### config.mk
export PLATFORM = asap7
export DESIGN_NAME = fetch_seq_flat
export DESIGN_NICKNAME = d
export VERILOG_FILES = /design/src/rtl/fetch_pkg.sv /design/src/rtl/fetch_seq_if.sv /design/src/rtl/fetch_skid_buf.sv /design/src/rtl/fetch_seq.sv /design/src/flat_wrapper.sv
export SDC_FILE = /design/constraint.sdc
export NUM_CORES = 1
export LEC_CHECK = 0
export BUFFER_PORTS_ARGS = -buffer_cell BUFx3_ASAP7_75t_R
export CORE_MARGIN = 0.5
export CORE_UTILIZATION = 45
export CORNER = BC
export CTS_CLUSTER_DIAMETER = 5
export DETAILED_ROUTE_END_ITERATION = 16
export MAX_ROUTING_LAYER = M5
export PLACE_DENSITY = 0.64
export SETUP_SLACK_MARGIN = 50.0
export SLEW_MARGIN = 20
export SYNTH_ARGS = -nofsm -noshare
export SYNTH_HDL_FRONTEND = slang
export SYNTH_HIERARCHICAL = 1
export SYNTH_MINIMUM_KEEP_SIZE = 0
export SYNTH_SLANG_ARGS = --single-unit
### constraint.sdc
# times in ps, capacitances in fF
create_clock -name clk -period 815 [get_ports clk]
set_clock_uncertainty 10 [all_clocks]
set_input_delay 163 -clock clk [delete_from_list [all_inputs] [get_ports clk]]
set_output_delay 163 -clock clk [all_outputs]
set_load 0.5 [all_outputs]
### src/rtl/fetch_pkg.sv
// Shared types for the instruction-fetch sequencer.
// RESET_PC, FSM state encoding and the IF/ID bundle.
package fetch_pkg;

  localparam logic [31:0] RESET_PC = 32'h0000_3000;

  typedef enum logic [1:0] {
    REQ  = 2'd0,
    WAIT = 2'd1,
    HOLD = 2'd2
  } fstate_e;

  typedef struct packed {
    logic        valid;
    logic [31:0] instr;
    logic [31:0] pc;
    logic [31:0] pc_plus4;
  } if_id_t;

  function automatic logic [31:0] align_w(
    input logic [31:0] a
  );
    return a & 32'hFFFF_FFFC;
  endfunction

endpackage

### src/rtl/fetch_seq_if.sv
// Instruction-memory request/response bundle.
// master = fetch sequencer, slave = instruction memory.
interface fetch_seq_if;

  logic        imem_req_o;
  logic [31:0] imem_addr_o;
  logic        imem_ready_i;
  logic        imem_rvalid_i;
  logic [31:0] imem_rdata_i;

  modport master (
    output imem_req_o,
    output imem_addr_o,
    input  imem_ready_i,
    input  imem_rvalid_i,
    input  imem_rdata_i
  );

  modport slave (
    input  imem_req_o,
    input  imem_addr_o,
    output imem_ready_i,
    output imem_rvalid_i,
    output imem_rdata_i
  );

endinterface

### src/rtl/fetch_skid_buf.sv
// One-entry instruction/pc holder, filled when a
// response lands while the hazard unit stalls IF.
module fetch_skid_buf (
  input  logic        clk,
  input  logic        rst_n,
  input  logic        i_load,
  input  logic [31:0] i_instr,
  input  logic [31:0] i_pc,
  output logic [31:0] o_instr,
  output logic [31:0] o_pc
);

  logic [31:0] r_instr;
  logic [31:0] r_pc;

  always_ff @(posedge clk) begin
    if (!rst_n) begin
      r_instr <= '0;
      r_pc    <= '0;
    end else if (i_load) begin
      r_instr <= i_instr;
      r_pc    <= i_pc;
    end
  end

  assign o_instr = r_instr;
  assign o_pc    = r_pc;

endmodule

### src/rtl/fetch_seq.sv
// IF sequencer: PC, single-outstanding imem fetch, redirects.
// `define DELAY_SLOT_EN keeps the post-branch instruction alive.
module fetch_seq #(
  parameter logic [31:0] RESET_PC = fetch_pkg::RESET_PC,
  parameter int          AW       = 32
) (
  input  logic          clk,
  input  logic          rst_n,
  input  logic          stall_i,
  input  logic          redir_valid_i,
  input  logic [AW-1:0] redir_target_i,
  fetch_seq_if.master   imem,
  output logic          if_valid_o,
  output logic [AW-1:0] if_instr_o,
  output logic [AW-1:0] if_pc_o,
  output logic [AW-1:0] if_pc_plus4_o,
  output logic          flush_o
);
  import fetch_pkg::*;

  fstate_e     r_state;
  logic [31:0] r_pc;
  logic [31:0] r_fetch_pc;
  logic [31:0] r_pend_tgt;
  logic        r_pend;
  logic        r_flush;
  if_id_t      r_ifid;

  logic        w_redir;
  logic        w_rsp;
  logic        w_take;
  logic        w_eff_pend;
  logic        w_kill;
  logic [31:0] w_tgt;
  logic [31:0] w_eff_tgt;
  logic [31:0] w_instr;
  logic [31:0] w_pc;
  logic [31:0] w_buf_instr;
  logic [31:0] w_buf_pc;

  assign w_redir    = redir_valid_i & ~stall_i;
  assign w_tgt      = align_w(redir_target_i);
  assign w_rsp      = (r_state == WAIT) & imem.imem_rvalid_i;
  assign w_take     = ~stall_i & (w_rsp | (r_state == HOLD));
  assign w_eff_pend = r_pend | w_redir;
  assign w_eff_tgt  = w_redir ? w_tgt : r_pend_tgt;

  assign w_instr = (r_state == HOLD) ? w_buf_instr
                                     : imem.imem_rdata_i;
  assign w_pc    = (r_state == HOLD) ? w_buf_pc
                                     : r_fetch_pc;

`ifdef DELAY_SLOT_EN
  assign w_kill = 1'b0;
`else
  // a pending redirect means this word is on the wrong path
  assign w_kill = w_eff_pend;
`endif

  fetch_skid_buf u_skid (
    .clk     (clk),
    .rst_n   (rst_n),
    .i_load  (w_rsp & stall_i),
    .i_instr (imem.imem_rdata_i),
    .i_pc    (r_fetch_pc),
    .o_instr (w_buf_instr),
    .o_pc    (w_buf_pc)
  );

  always_ff @(posedge clk) begin
    if (!rst_n) begin
      r_state    <= REQ;
      r_pc       <= RESET_PC;
      r_fetch_pc <= '0;
      r_pend     <= 1'b0;
      r_pend_tgt <= '0;
      r_ifid     <= '0;
      r_flush    <= 1'b0;
    end else begin
      r_flush <= 1'b0;
      if (w_redir) begin
        r_pend     <= 1'b1;
        r_pend_tgt <= w_tgt;
      end
      case (r_state)
        REQ: begin
          if (imem.imem_ready_i) begin
            r_fetch_pc <= r_pc;
            r_state    <= WAIT;
          end
        end
        WAIT: begin
          if (imem.imem_rvalid_i)
            r_state <= stall_i ? HOLD : REQ;
        end
        HOLD: begin
          if (!stall_i) r_state <= REQ;
        end
        default: r_state <= REQ;
      endcase
      // consuming an instruction also retires any pending redirect
      if (w_take) begin
        r_ifid <= '{
          valid:    ~w_kill,
          instr:    w_instr,
          pc:       w_pc,
          pc_plus4: w_pc + 32'd4
        };
        r_flush <= w_kill;
        r_pc    <= w_eff_pend ? w_eff_tgt
                              : w_pc + 32'd4;
        r_pend  <= 1'b0;
      end
    end
  end

  assign imem.imem_req_o  = (r_state == REQ) & rst_n;
  assign imem.imem_addr_o = r_pc;

  assign if_valid_o    = r_ifid.valid;
  assign if_instr_o    = r_ifid.instr;
  assign if_pc_o       = r_ifid.pc;
  assign if_pc_plus4_o = r_ifid.pc_plus4;
  assign flush_o       = r_flush;

endmodule

### src/flat_wrapper.sv
// flat-port wrapper written by rule: the top's interface ports become plain ports
module fetch_seq_flat import fetch_pkg::*;
#(
  parameter logic [31:0] RESET_PC = fetch_pkg::RESET_PC,
  parameter int          AW       = 32
)
  (clk, rst_n, stall_i, redir_valid_i, redir_target_i, if_valid_o, if_instr_o, if_pc_o, if_pc_plus4_o, flush_o, imem_imem_req_o, imem_imem_addr_o, imem_imem_ready_i, imem_imem_rvalid_i, imem_imem_rdata_i);
  fetch_seq_if imem_i ();
  input  logic clk;
  input  logic rst_n;
  input  logic stall_i;
  input  logic redir_valid_i;
  input  logic [AW-1:0] redir_target_i;
  output logic if_valid_o;
  output logic [AW-1:0] if_instr_o;
  output logic [AW-1:0] if_pc_o;
  output logic [AW-1:0] if_pc_plus4_o;
  output logic flush_o;
  output wire logic [$bits(imem_i.imem_req_o)-1:0] imem_imem_req_o;
  output wire logic [$bits(imem_i.imem_addr_o)-1:0] imem_imem_addr_o;
  input wire logic [$bits(imem_i.imem_ready_i)-1:0] imem_imem_ready_i;
  input wire logic [$bits(imem_i.imem_rvalid_i)-1:0] imem_imem_rvalid_i;
  input wire logic [$bits(imem_i.imem_rdata_i)-1:0] imem_imem_rdata_i;
  assign imem_imem_req_o = imem_i.imem_req_o;
  assign imem_imem_addr_o = imem_i.imem_addr_o;
  assign imem_i.imem_ready_i = imem_imem_ready_i;
  assign imem_i.imem_rvalid_i = imem_imem_rvalid_i;
  assign imem_i.imem_rdata_i = imem_imem_rdata_i;
  fetch_seq #(.RESET_PC(RESET_PC), .AW(AW)) u_core (.clk(clk), .rst_n(rst_n), .stall_i(stall_i), .redir_valid_i(redir_valid_i), .redir_target_i(redir_target_i), .imem(imem_i), .if_valid_o(if_valid_o), .if_instr_o(if_instr_o), .if_pc_o(if_pc_o), .if_pc_plus4_o(if_pc_plus4_o), .flush_o(flush_o));
endmodule
Yosys cells after proc, flatten, opt, wreduce, memory -nomap -nowiden
Index checks and enable logic that the tools add are counted.
W data, S select, Z words.
{ "op_classes": {"n_eq_ne": 5, "mux": 9, "bitwise_logic": 10, "n_addsub": 1, "reduce_logical": 5} }
{ "ops": {"columns": ["cell", "count"], "rows": [
  ["$mux W32", 4],
  ["$add A32 B3 Y32 const B", 1],
  ["$mux W2", 4],
  ["$ne A2 B2 Y1 const B", 3],
  ["$pmux W2 S3", 1],
  ["$and A1 B1 Y1", 5],
  ["$reduce_and A2 Y1", 2],
  ["$not A1 Y1", 3],
  ["$reduce_and A3 Y1", 1],
  ["$eq A2 B1 Y1 const B", 1],
  ["$eq A2 B2 Y1 const B", 1],
  ["$logic_not A2 Y1", 1],
  ["$or A1 B1 Y1", 2],
  ["$reduce_or A2 Y1", 1]
]} }
{ "word_totals": {"register_bits": 261, "output_inout_bits": 131} }

Longest topological paths before layout
Gate-level depths: netlist (run 1).
{ "logic_depth": {"word_depth": 5, "ltp_mapped": 11, "depth_no_buf": 9} }

Modules after synthesis
Netlist (run 1), hierarchy kept.
{ "modules_own_cells": {"columns": ["mod", "cells_per_inst", "instances", "seq_area_each_um2", "area_per_inst_um2"], "rows": [
  ["fetch_seq", 1140, 1, 56.862, 139.122],
  ["fetch_skid_buf", 341, 1, 18.662, 41.801]
]} }

Worst setup path after synthesis (run 1)
OpenSTA, ideal clock, no wires.
{ "synth_path": {"path_type": "input -> output", "start": "input rst_n", "end": "output imem_imem_req_o", "path_stages": 4, "setup_slack_ps": 396.2, "t_required_ps": 642.0, "arrival_ps": 245.8, "path_cell_list": "BUFx2 > BUFx2 > BUFx2 > AND3x1"} }
{ "synth_between": {"elab_chain_cells": 1} }
{ "synth_lines": {"columns": ["item", "line_no", "rtl"], "rows": [
  ["start, declared", "flat_wrapper.sv:10", "input logic rst_n;"],
  ["$and A1 B1 Y1", "fetch_seq.sv:117", "assign imem.imem_req_o = (r_state == REQ) & rst_n;"],
  ["end, declared", "flat_wrapper.sv:19", "output wire logic [$bits(imem_i.imem_req_o)-1:0] imem_imem_req_o;"]
]} }
Every way passes these cells.

Worst setup path in the final report (run 1)
{ "layout_path": {"start": "register u_core.r_state[1]", "end": "register u_core.r_pc[29], in the netlist u_core/imem.imem_addr_o[29]"} }
{ "layout_between": {"elab_chain_cells": 4} }
{ "layout_lines": {"columns": ["item", "line_no", "rtl"], "rows": [
  ["start, declared", "fetch_seq.sv:21", "fstate_e r_state;"],
  ["start signal, assigned", "fetch_seq.sv:94", "r_state <= stall_i ? HOLD : REQ;"],
  ["$eq A2 B2 Y1 or $eq A2 B1 Y1 (tied branches)", "fetch_seq.sv:44, fetch_seq.sv:50, fetch_seq.sv:43", null],
  ["$mux W32 or $and A1 B1 Y1 (tied branches)", "fetch_seq.sv:50, fetch_seq.sv:43", null],
  ["$add A32 B3 Y32 or $or A1 B1 Y1 (tied branches)", "fetch_seq.sv:111, fetch_seq.sv:44", null],
  ["$mux W32 or $and A1 B1 Y1 (tied branches)", "fetch_seq.sv:110, fetch_seq.sv:44", null],
  ["end signal, assigned", "fetch_seq.sv:110", "r_pc <= w_eff_pend ? w_eff_tgt"],
  ["end, declared", "fetch_seq.sv:22", "logic [31:0] r_pc;"]
]} }
Several ways; a longest one is shown, not always the timed one.
A chain may end at the register's enable or synchronous reset.

==> flow_summary.ini, run 1 <==
[power]
power_density_nw_per_um2 = 5930
ir_drop_uv = 1980
p_leak_nw = 144

[cts]
hold_buffers = 0
clk_pin_slew_ps = 11
cts_setup_buffers = 0
cts_buffers = 40
cts_tree = built
cts-root-buf = BUFx4
htree_levels = 2
cts-resized-gates = 0
numClockSinks = 259
clk_latency_ps = 76
clk_path_buf_depth = 3

[placed_design]
gp_congestion = 0.574
place_inst = 1724
port-buffer-count = 198
place_hpwl_mm = 2.58

[routing]
antenna_left = 0
avgRoutedWirePerCell_um = 2.21
routed_wl_mm = 3.98
wl_m3_mm = 1.69
first_iter_violations = 302
viasPerCell = 7.15
maxUsedRoutingLayer = M5
wl_m2_mm = 1.83
first_pass_iters = 4
vias = 12900
wl_m4_um = 352
drc = 0

[synthesis]
ys_top_cells_by_count = INVx1, DFFHQNx1, OA211x2, AO21x1
synth_flop_cell = DFFHQNx1
yosysMostFrequentCell = INVx1
synth.distinct_cells = 37
synth_top_area_share_pct = 41.7
synth_area_sq_um = 181
syn_inst = 1481
async_flop_share_pct = 0
syn_nets = 1551
synth_area_leaders = DFFHQNx1, OA211x2, INVx1
synth.avg_cell_area_sq_um = 0.122
netlist.top_cell.by_area = DFFHQNx1
synth-seq-cells = 259
yosys_warnings = 34
yosysSeqAreaShare_pct = 41.7

[setup_path]
cp.required_ps = 870
ff2ff_path_depth = 9
critPathCaptureType = flip-flop
path_max_fanout = 47
critPathKind = reg -> reg
arrival_ps = 559
start_kind = flip-flop

[floorplan]
fp.dieW_um = 21.1
design.die.area_sq_um = 443
initial_utilization_pct = 45.3
io_pins = 201
rows = 74
core_sq_um = 399
die_y_um = 21.1

[job]
max_cap_violations = 0

[layout]
n_antenna_cell = 0
final_core_util_pct = 51.9
fillers = 2120
multiInputGateArea_sq_um = 84.5
syn_to_final_growth_pct = 14.5
layout.area.seq_sq_um = 75.5
nets = 1691
drive_above_1_share_pct = 40.7
final_cells = 1800

[global_routing]
grt_max_degree = 184
grt_overflow = 0
grt_pass1_wl_mm = 6.06
grt_pass1_vias = 11400
grt_use_total_pct = 14.0

[min_path]
hold_class = reg -> reg
min_path_cells = 1

[timing]
maxSlewViolCount = 0
worstMarginPinSlew_ps = 185
relSlewSlack_pct = 42.2
fin_setup_tns_ps = 0
final-hold-violation-count = 0
rsz0062_at_grt = no
max_freq_ghz = 1.98
setup_violations = 0
fin_crit_ps = 504
period_share_pct = 61.9
holdWs_ps = 25.8

[run_status]
outcome = finished, final reports clean
[worst max-delay path, cell delays in order (launching register included)]
cell and delay, ps:
DFFHQNx1 74, INVx2 52, BUFx3 43, NAND2x2 101, AO21x1 35, AND2x2 21, AND4x2 33, AND3x1 22
XOR2x2 27, AO222x2 19
[metrics by stage]
stage / total power, mW / setup WS (ps) / cell area (sq um)
6_report: 1.23 / 311 / 207
5_1_grt: 1.26 / 299 / 207
4_1_cts: 1.23 / 324 / 206
3_5_place_dp: 0.670 / 321 / 194
3_3_place_gp: 0.670 / 319 / 194
2_1_floorplan: 0.637 / 396 / 181
[path summary, 6_finish.rpt]
check | slack [ps] | endpoint | from
worst max-delay path | 311 | u_core/imem.imem_addr_o[29]$_SDFFE_PN0P_ | u_core/r_state[1]$_SDFFE_PN0P_
worst max register to register | 311 | u_core/imem.imem_addr_o[29]$_SDFFE_PN0P_ | u_core/r_state[1]$_SDFFE_PN0P_
worst min register to register | 26 | u_core/if_pc_plus4_o[4]$_SDFFE_PN0P_ | u_core/if_pc_plus4_o[4]$_SDFFE_PN0P_
worst min-delay path | 26 | u_core/if_pc_plus4_o[4]$_SDFFE_PN0P_ | u_core/if_pc_plus4_o[4]$_SDFFE_PN0P_
[flip-flops by register name, summed over array words and instances, names as in the netlist]
name,flops
u_core/imem.imem_addr_o,32
u_core/if_valid_o,1
u_core/flush_o,1
u_core/r_state,2
u_core/if_instr_o,32
u_core/if_pc_plus4_o,30
u_core/r_fetch_pc,32
u_core/u_skid/o_pc,32
u_core/if_pc_o,32
u_core/r_pend_tgt,32
u_core/u_skid/o_instr,32
u_core/r_pend,1
[power breakdown]
group / switching, mW / internal [mW] / leakage [nW]
logic: 0.0687 / 0.0685 / 90.6
clock network: 0.210 / 0.361 / 10.5
registers: 0.0121 / 0.508 / 42.4
[kinds of logic (layout without fill, tap and decap cells)]
family                    count (synthesis)  count (layout)  share of synthesized area, %
DFF                                     259             259                          41.7
xor gates and xnor gates                 16              16                          1.43
and+or+nand+nor                         432             432                          21.1
buffers and inverters                   377             548                          11.6
AOI/OAI and AO/OA                       397             397                          24.1
[metal layers]
layer,GRT usage [%],up-vias
M7,-,-
M6,-,0
M5,2.57,0
M4,2.77,137
M3,19.1,728
M2,28.7,6885
M1,-,5128
[layout by cell type (no fill, tap or decap), types with 4 or more instances in the layout]
master	Yosys	layout
AND2x2	95	94
AND3x1	81	80
AND4x1	10	10
AO21x1	113	113
AO221x1	8	8
AO222x2	11	11
AO22x1	7	7
AO32x1	14	14
AOI211x1	4	4
AOI21x1	16	16
BUFx12	0	6
BUFx2	95	5
BUFx24	0	4
BUFx3	1	204
BUFx4	0	5
BUFx4f	0	8
BUFx8	0	35
DFFHQNx1	259	258
INVx1	264	264
INVx3	0	5
NAND2x1	66	65
NOR2x1	90	90
OA211x2	119	119
OA21x2	76	76
OAI21x1	14	14
OAI22x1	8	8
OR2x2	65	65
OR3x1	14	14
OR4x1	7	7
XNOR2x2	9	9
XOR2x2	5	5
[layout make-up]
type                            count  area share, %
Inverter                          266           5.63
Multi-Input combinational cell    845           40.8
Sequential cell                   259           36.5
Tap cell                          148           2.08
Timing Repair Buffer              209           9.22
Clock inverter                     10          0.436
Clock buffer                       63           5.35
No activity file was read; power rests on OpenSTA's default activity.
==> run 2: changes to the inputs <==
==> constraint.sdc (replaced) <==
# times in ps, capacitances in fF
create_clock -name clk -period 525 [get_ports clk]
set_clock_uncertainty 10 [all_clocks]
set_input_delay 105 -clock clk [delete_from_list [all_inputs] [get_ports clk]]
set_output_delay 105 -clock clk [all_outputs]
set_load 0.5 [all_outputs]
==> run 2 against run 1 <==
Effect of this change:
- register-to-register slack got worse by 210 ps
- cell count rose by 0.44%
- clock-buffer cell count rose by 4
- first-iteration DRC count rose by 9.3%
- die area did not move
- fmax rose by 19%
- critical path type unchanged
- total power rose by 66%
- largest cell class unchanged
- critical endpoint is now u_core/imem.imem_addr_o[28]$_SDFFE_PN0P_
- sequential power rose by 55%
- global-route usage rose by 0.088 points
- clock power rose by 77%
- final area rose by 1.1%
==> flow_summary.ini, run 2 (same netlist as run 1, synthesis figures left out) <==
[routing]
avgRoutedWirePerCell_um = 2.23
drc = 0
first_iter_violations = 330
viasPerCell = 7.10
first_pass_iters = 4
antenna_left = 0
routed_wl_mm = 4.03
vias = 12800

[placed_design]
place_area_sq_um = 195
port-buffer-count = 198
place_hpwl_mm = 2.62
place_inst = 1728
gp_congestion = 0.576

[floorplan]
die_y_um = 21.1
fp.dieW_um = 21.1
initial_utilization_pct = 45.3
io_pins = 201
rows = 74
core_sq_um = 399
design.die.area_sq_um = 443

[timing]
final-hold-violation-count = 0
worstMarginPinSlew_ps = 256
relSlewSlack_pct = 20.0
maxSlewViolCount = 0
setup_violations = 0
fin_setup_tns_ps = 0
period_share_pct = 80.9
max_freq_ghz = 2.35
rsz0062_at_grt = no
fin_crit_ps = 425

[cts]
htree_levels = 2
clk_pin_slew_ps = 11
cts_buffers = 43
cts-resized-gates = 0
cts_setup_buffers = 0
cts_tree = built
hold_buffers = 0
numClockSinks = 259
cts-root-buf = BUFx4
clk_path_buf_depth = 3
clk_latency_ps = 74

[layout]
n_antenna_cell = 0
final_cells = 1808
nets = 1697
layout_commonest_cell = INVx1
drive_above_1_share_pct = 41.0
mostFrequentLayoutCells = INVx1, DFFHQNx1, BUFx3
syn_to_final_growth_pct = 15.8
design_area_sq_um = 210
final_core_util_pct = 52.5

[power]
ir_drop_uv = 2760
p_leak_nw = 145
power_density_nw_per_um2 = 9710
p_total_mw = 2.03

[setup_path]
critical_path.startpoint = u_core/r_state[1]$_SDFFE_PN0P_
path_max_fanout = 53
arrival_ps = 485
ff2ff_path_depth = 9
r2r-start = u_core/r_state[1]$_SDFFE_PN0P_
cp.required_ps = 585
critPathKind = reg -> reg
start_kind = flip-flop
critPathCaptureType = flip-flop

[global_routing]
grt_max_degree = 159
grt_pass1_wl_mm = 6.10
grt_overflow = 0
grt_pass1_vias = 11500
grt_use_total_pct = 14.1

[min_path]
min_path_cells = 1
hold_class = reg -> reg
worstHoldStart = u_core/if_pc_plus4_o[12]$_SDFFE_PN0P_

[job]
max_cap_violations = 0

[run_status]
outcome = finished, final reports clean
run 2: cell count changes in the layout (fill, tap and decap cells not counted), sizes merged:
cell     before  now
INV         276  275
CKINVDC       0    2
BUF         272  279
run 2: critical path, cell delays in order, from the launching register on:
cell and delay (ps):
DFFHQNx1 75, INVx2 48, BUFx3 45, AO21x1 38, AO221x1 30, OR5x1 34, OR4x1 35, XOR2x2 32
OAI21x1 7, AO32x1 25
run 2: area by class of cell:
class,count,area [sq um]
Tap cell,148,4.32
Multi-Input combinational cell,845,84.5
Inverter,266,11.7
Fill cell,2071,190
Clock buffer,67,12.9
Sequential cell,259,75.5
Clock inverter,11,1.46
Timing Repair Buffer,212,19.1
run 2: worst paths after layout:
kind / to / slack [ps]
setup / recovery: u_core/imem.imem_addr_o[28]$_SDFFE_PN0P_ / 100
hold / removal: u_core/if_pc_plus4_o[12]$_SDFFE_PN0P_ / 26
setup reg to reg: u_core/imem.imem_addr_o[28]$_SDFFE_PN0P_ / 100
hold reg to reg: u_core/if_pc_plus4_o[12]$_SDFFE_PN0P_ / 26
run 2: metal layers:
layer | track usage, % | wire length (um) | vias up
M7 | - | 0 | -
M4 | 3.04 | 345 | 131
M1 | - | - | 5143
M6 | - | 0 | 0
M3 | 18.7 | 1700 | 705
M5 | 2.16 | 96 | 0
M2 | 29.7 | 1890 | 6854
run 2: power breakdown:
part	total, mW	switching, mW	leakage, nW	internal, mW
logic	0.214	0.107	90.4	0.107
registers	0.808	0.0191	42.4	0.789
clock network	1.01	0.343	12.5	0.669
total	2.03	0.469	145	1.56
run 2: stage by stage:
stage	setup WS, ps	hold slack, ps
6_report	100	25.7
5_1_grt	90.5	27.0
4_1_cts	115	26.0
3_5_place_dp	111	25.3
3_3_place_gp	112	25.3
2_1_floorplan	206	24.0
==> run 3: changes to the inputs <==
==> constraint.sdc (replaced) <==
# times in ps, capacitances in fF
create_clock -name clk -period 400 [get_ports clk]
set_clock_uncertainty 10 [all_clocks]
set_input_delay 80 -clock clk [delete_from_list [all_inputs] [get_ports clk]]
set_output_delay 80 -clock clk [all_outputs]
set_load 0.5 [all_outputs]
==> run 3 against run 2 <==
Effect of this change:
- sequential cell count stayed put
- clock-buffer cell count decreased by 6
- non-clock buffer count rose by 14
- global-route usage down 0.31 points
- core utilization shrank 0.47 points
- die area stayed put
- sequential share of layout area increased by 0.33 points
- sequential power is 31% higher
- register-to-register slack got worse by 42 ps
- final area down 0.90%
- clock power up 9%
- critical path depth is the same
- largest power group unchanged
- highest routed layer unchanged
==> flow_summary.ini, run 3 (same netlist as run 1, synthesis figures left out) <==
[placed_design]
port-buffer-count = 198
detailedPlace.worstSlack_ps = 64.1
place_hpwl_mm = 2.69
place_inst = 1744
place_area_sq_um = 196
gp_congestion = 0.598

[min_path]
hold_class = in -> reg

[cts]
cts_buffers = 40
numClockSinks = 259
cts_tree = built
hold_buffers = 0
cts_setup_buffers = 0
clk_pin_slew_ps = 12
clk_path_buf_depth = 3
cts-resized-gates = 0
cts-root-buf = BUFx4
clk_latency_ps = 73
htree_levels = 2

[layout]
design_area_sq_um = 208
n_antenna_cell = 0
nets = 1708
layout_commonest_cell = INVx1
syn_to_final_growth_pct = 14.8
fillers = 2080
final_cells = 1815
mostFrequentLayoutCells = INVx1, DFFHQNx1, BUFx3
layout.area.seq_sq_um = 75.5
drive_above_1_share_pct = 41.2
multiInputGateArea_sq_um = 84.5

[timing]
setup_violations = 0
final-hold-violation-count = 0
relSlewSlack_pct = 42.1
worstMarginPinSlew_ps = 185
max_freq_ghz = 2.92
rsz0062_at_grt = no
fin_setup_tns_ps = 0
fin_crit_ps = 342
period_share_pct = 85.5
maxSlewViolCount = 0
final.setup.worst_slack_ps = 57.9

[setup_path]
critPathCaptureType = flip-flop
crit_chain = BUFx3 > AND2x2 > OA21x2 > NAND2x1 > AO21x1 > BUFx3 > INVx1 > AO32x1 > AO21x1
cp.required_ps = 458
path_max_fanout = 28
arrival_ps = 400
slowest_delay_ps = 64
start_kind = flip-flop
critPathKind = reg -> reg
worst_path_max_delay_cell = DFFHQNx2
critPathBufInv = 3
path_delay_family = buffers and inverters

[floorplan]
design.die.area_sq_um = 443
io_pins = 201
die_y_um = 21.1
initial_utilization_pct = 45.3
rows = 74
core_sq_um = 399
fp.dieW_um = 21.1

[global_routing]
grt_overflow = 0
grt_max_degree = 102
grt_pass1_wl_mm = 5.96
grt_pass1_vias = 11300
grt_use_total_pct = 13.8

[power]
ir_drop_uv = 3450
p_total_mw = 2.44
p_leak_nw = 144
power_density_nw_per_um2 = 11700

[routing]
avgRoutedWirePerCell_um = 2.18
first_iter_violations = 345
wl_m3_mm = 1.66
antenna_left = 0
wl_m2_mm = 1.88
viasPerCell = 7.11
routed_wl_mm = 3.95
maxUsedRoutingLayer = M5
vias = 12900
first_pass_iters = 4
wl_m4_um = 317
drc = 0

[job]
max_cap_violations = 0

[run_status]
outcome = finished, final reports clean
run 3: cell count changes in the layout (fill, tap and decap cells not counted), moves of 3 or more:
cell | before | now
INVx5 | 4 | 1
BUFx24 | 6 | 3
BUFx12 | 9 | 4
BUFx4f | 3 | 8
BUFx3 | 208 | 220
BUFx6f | 2 | 6
BUFx8 | 40 | 36
run 3: per-layer routing:
| layer | vias up | track usage [%] |
|---|---|---|
| M6 | 0 | - |
| M4 | 129 | 2.44 |
| M5 | 0 | 2.57 |
| M1 | 5160 | - |
| M2 | 6903 | 29.1 |
| M3 | 707 | 18.3 |
| M7 | - | - |
run 3: final cells by class:
cell class,count,share of cell area [%]
Multi-Input combinational cell,845,40.7
Sequential cell,259,36.4
Timing Repair Buffer,226,9.69
Inverter,266,5.62
Clock buffer,61,4.99
Tap cell,148,2.08
Clock inverter,10,0.527
run 3: through the flow:
step,hold slack (ps),utilization (%)
2_1_floorplan,24.0,-
6_report,12.8,52.0
5_1_grt,6.72,52.0
4_1_cts,7.86,52.0
3_3_place_gp,25.0,49.1
3_5_place_dp,25.2,49.1
run 3: final timing paths:
kind / cells past startpoint / end / startpoint / slack (ps)
worst max-delay path: 9 / u_core/imem.imem_addr_o[26]$_SDFFE_PN0P_ / u_core/r_state[0]$_SDFFE_PN0P_ / 58
worst min-delay path: 3 / u_core/imem.imem_addr_o[19]$_SDFFE_PN0P_ / redir_target_i[19] / 13
worst max register to register: 9 / u_core/imem.imem_addr_o[26]$_SDFFE_PN0P_ / u_core/r_state[0]$_SDFFE_PN0P_ / 58
worst min register to register: 1 / u_core/if_pc_plus4_o[8]$_SDFFE_PN0P_ / u_core/if_pc_plus4_o[8]$_SDFFE_PN0P_ / 25
run 3: where the power goes:
part           internal, mW  leakage [nW]  switching (mW)
Sequential             1.04          42.4          0.0218
Combinational         0.139          91.7           0.143
Clock                 0.679          9.72           0.419
Total                  1.85           144           0.584
run 3: worst register-to-register path: stages, from the launching register on:
cell	delay (ps)
DFFHQNx2	64
BUFx3	39
AND2x2	29
OA21x2	24
NAND2x1	13
AO21x1	14
BUFx3	23
INVx1	50
AO32x1	54
AO21x1	16
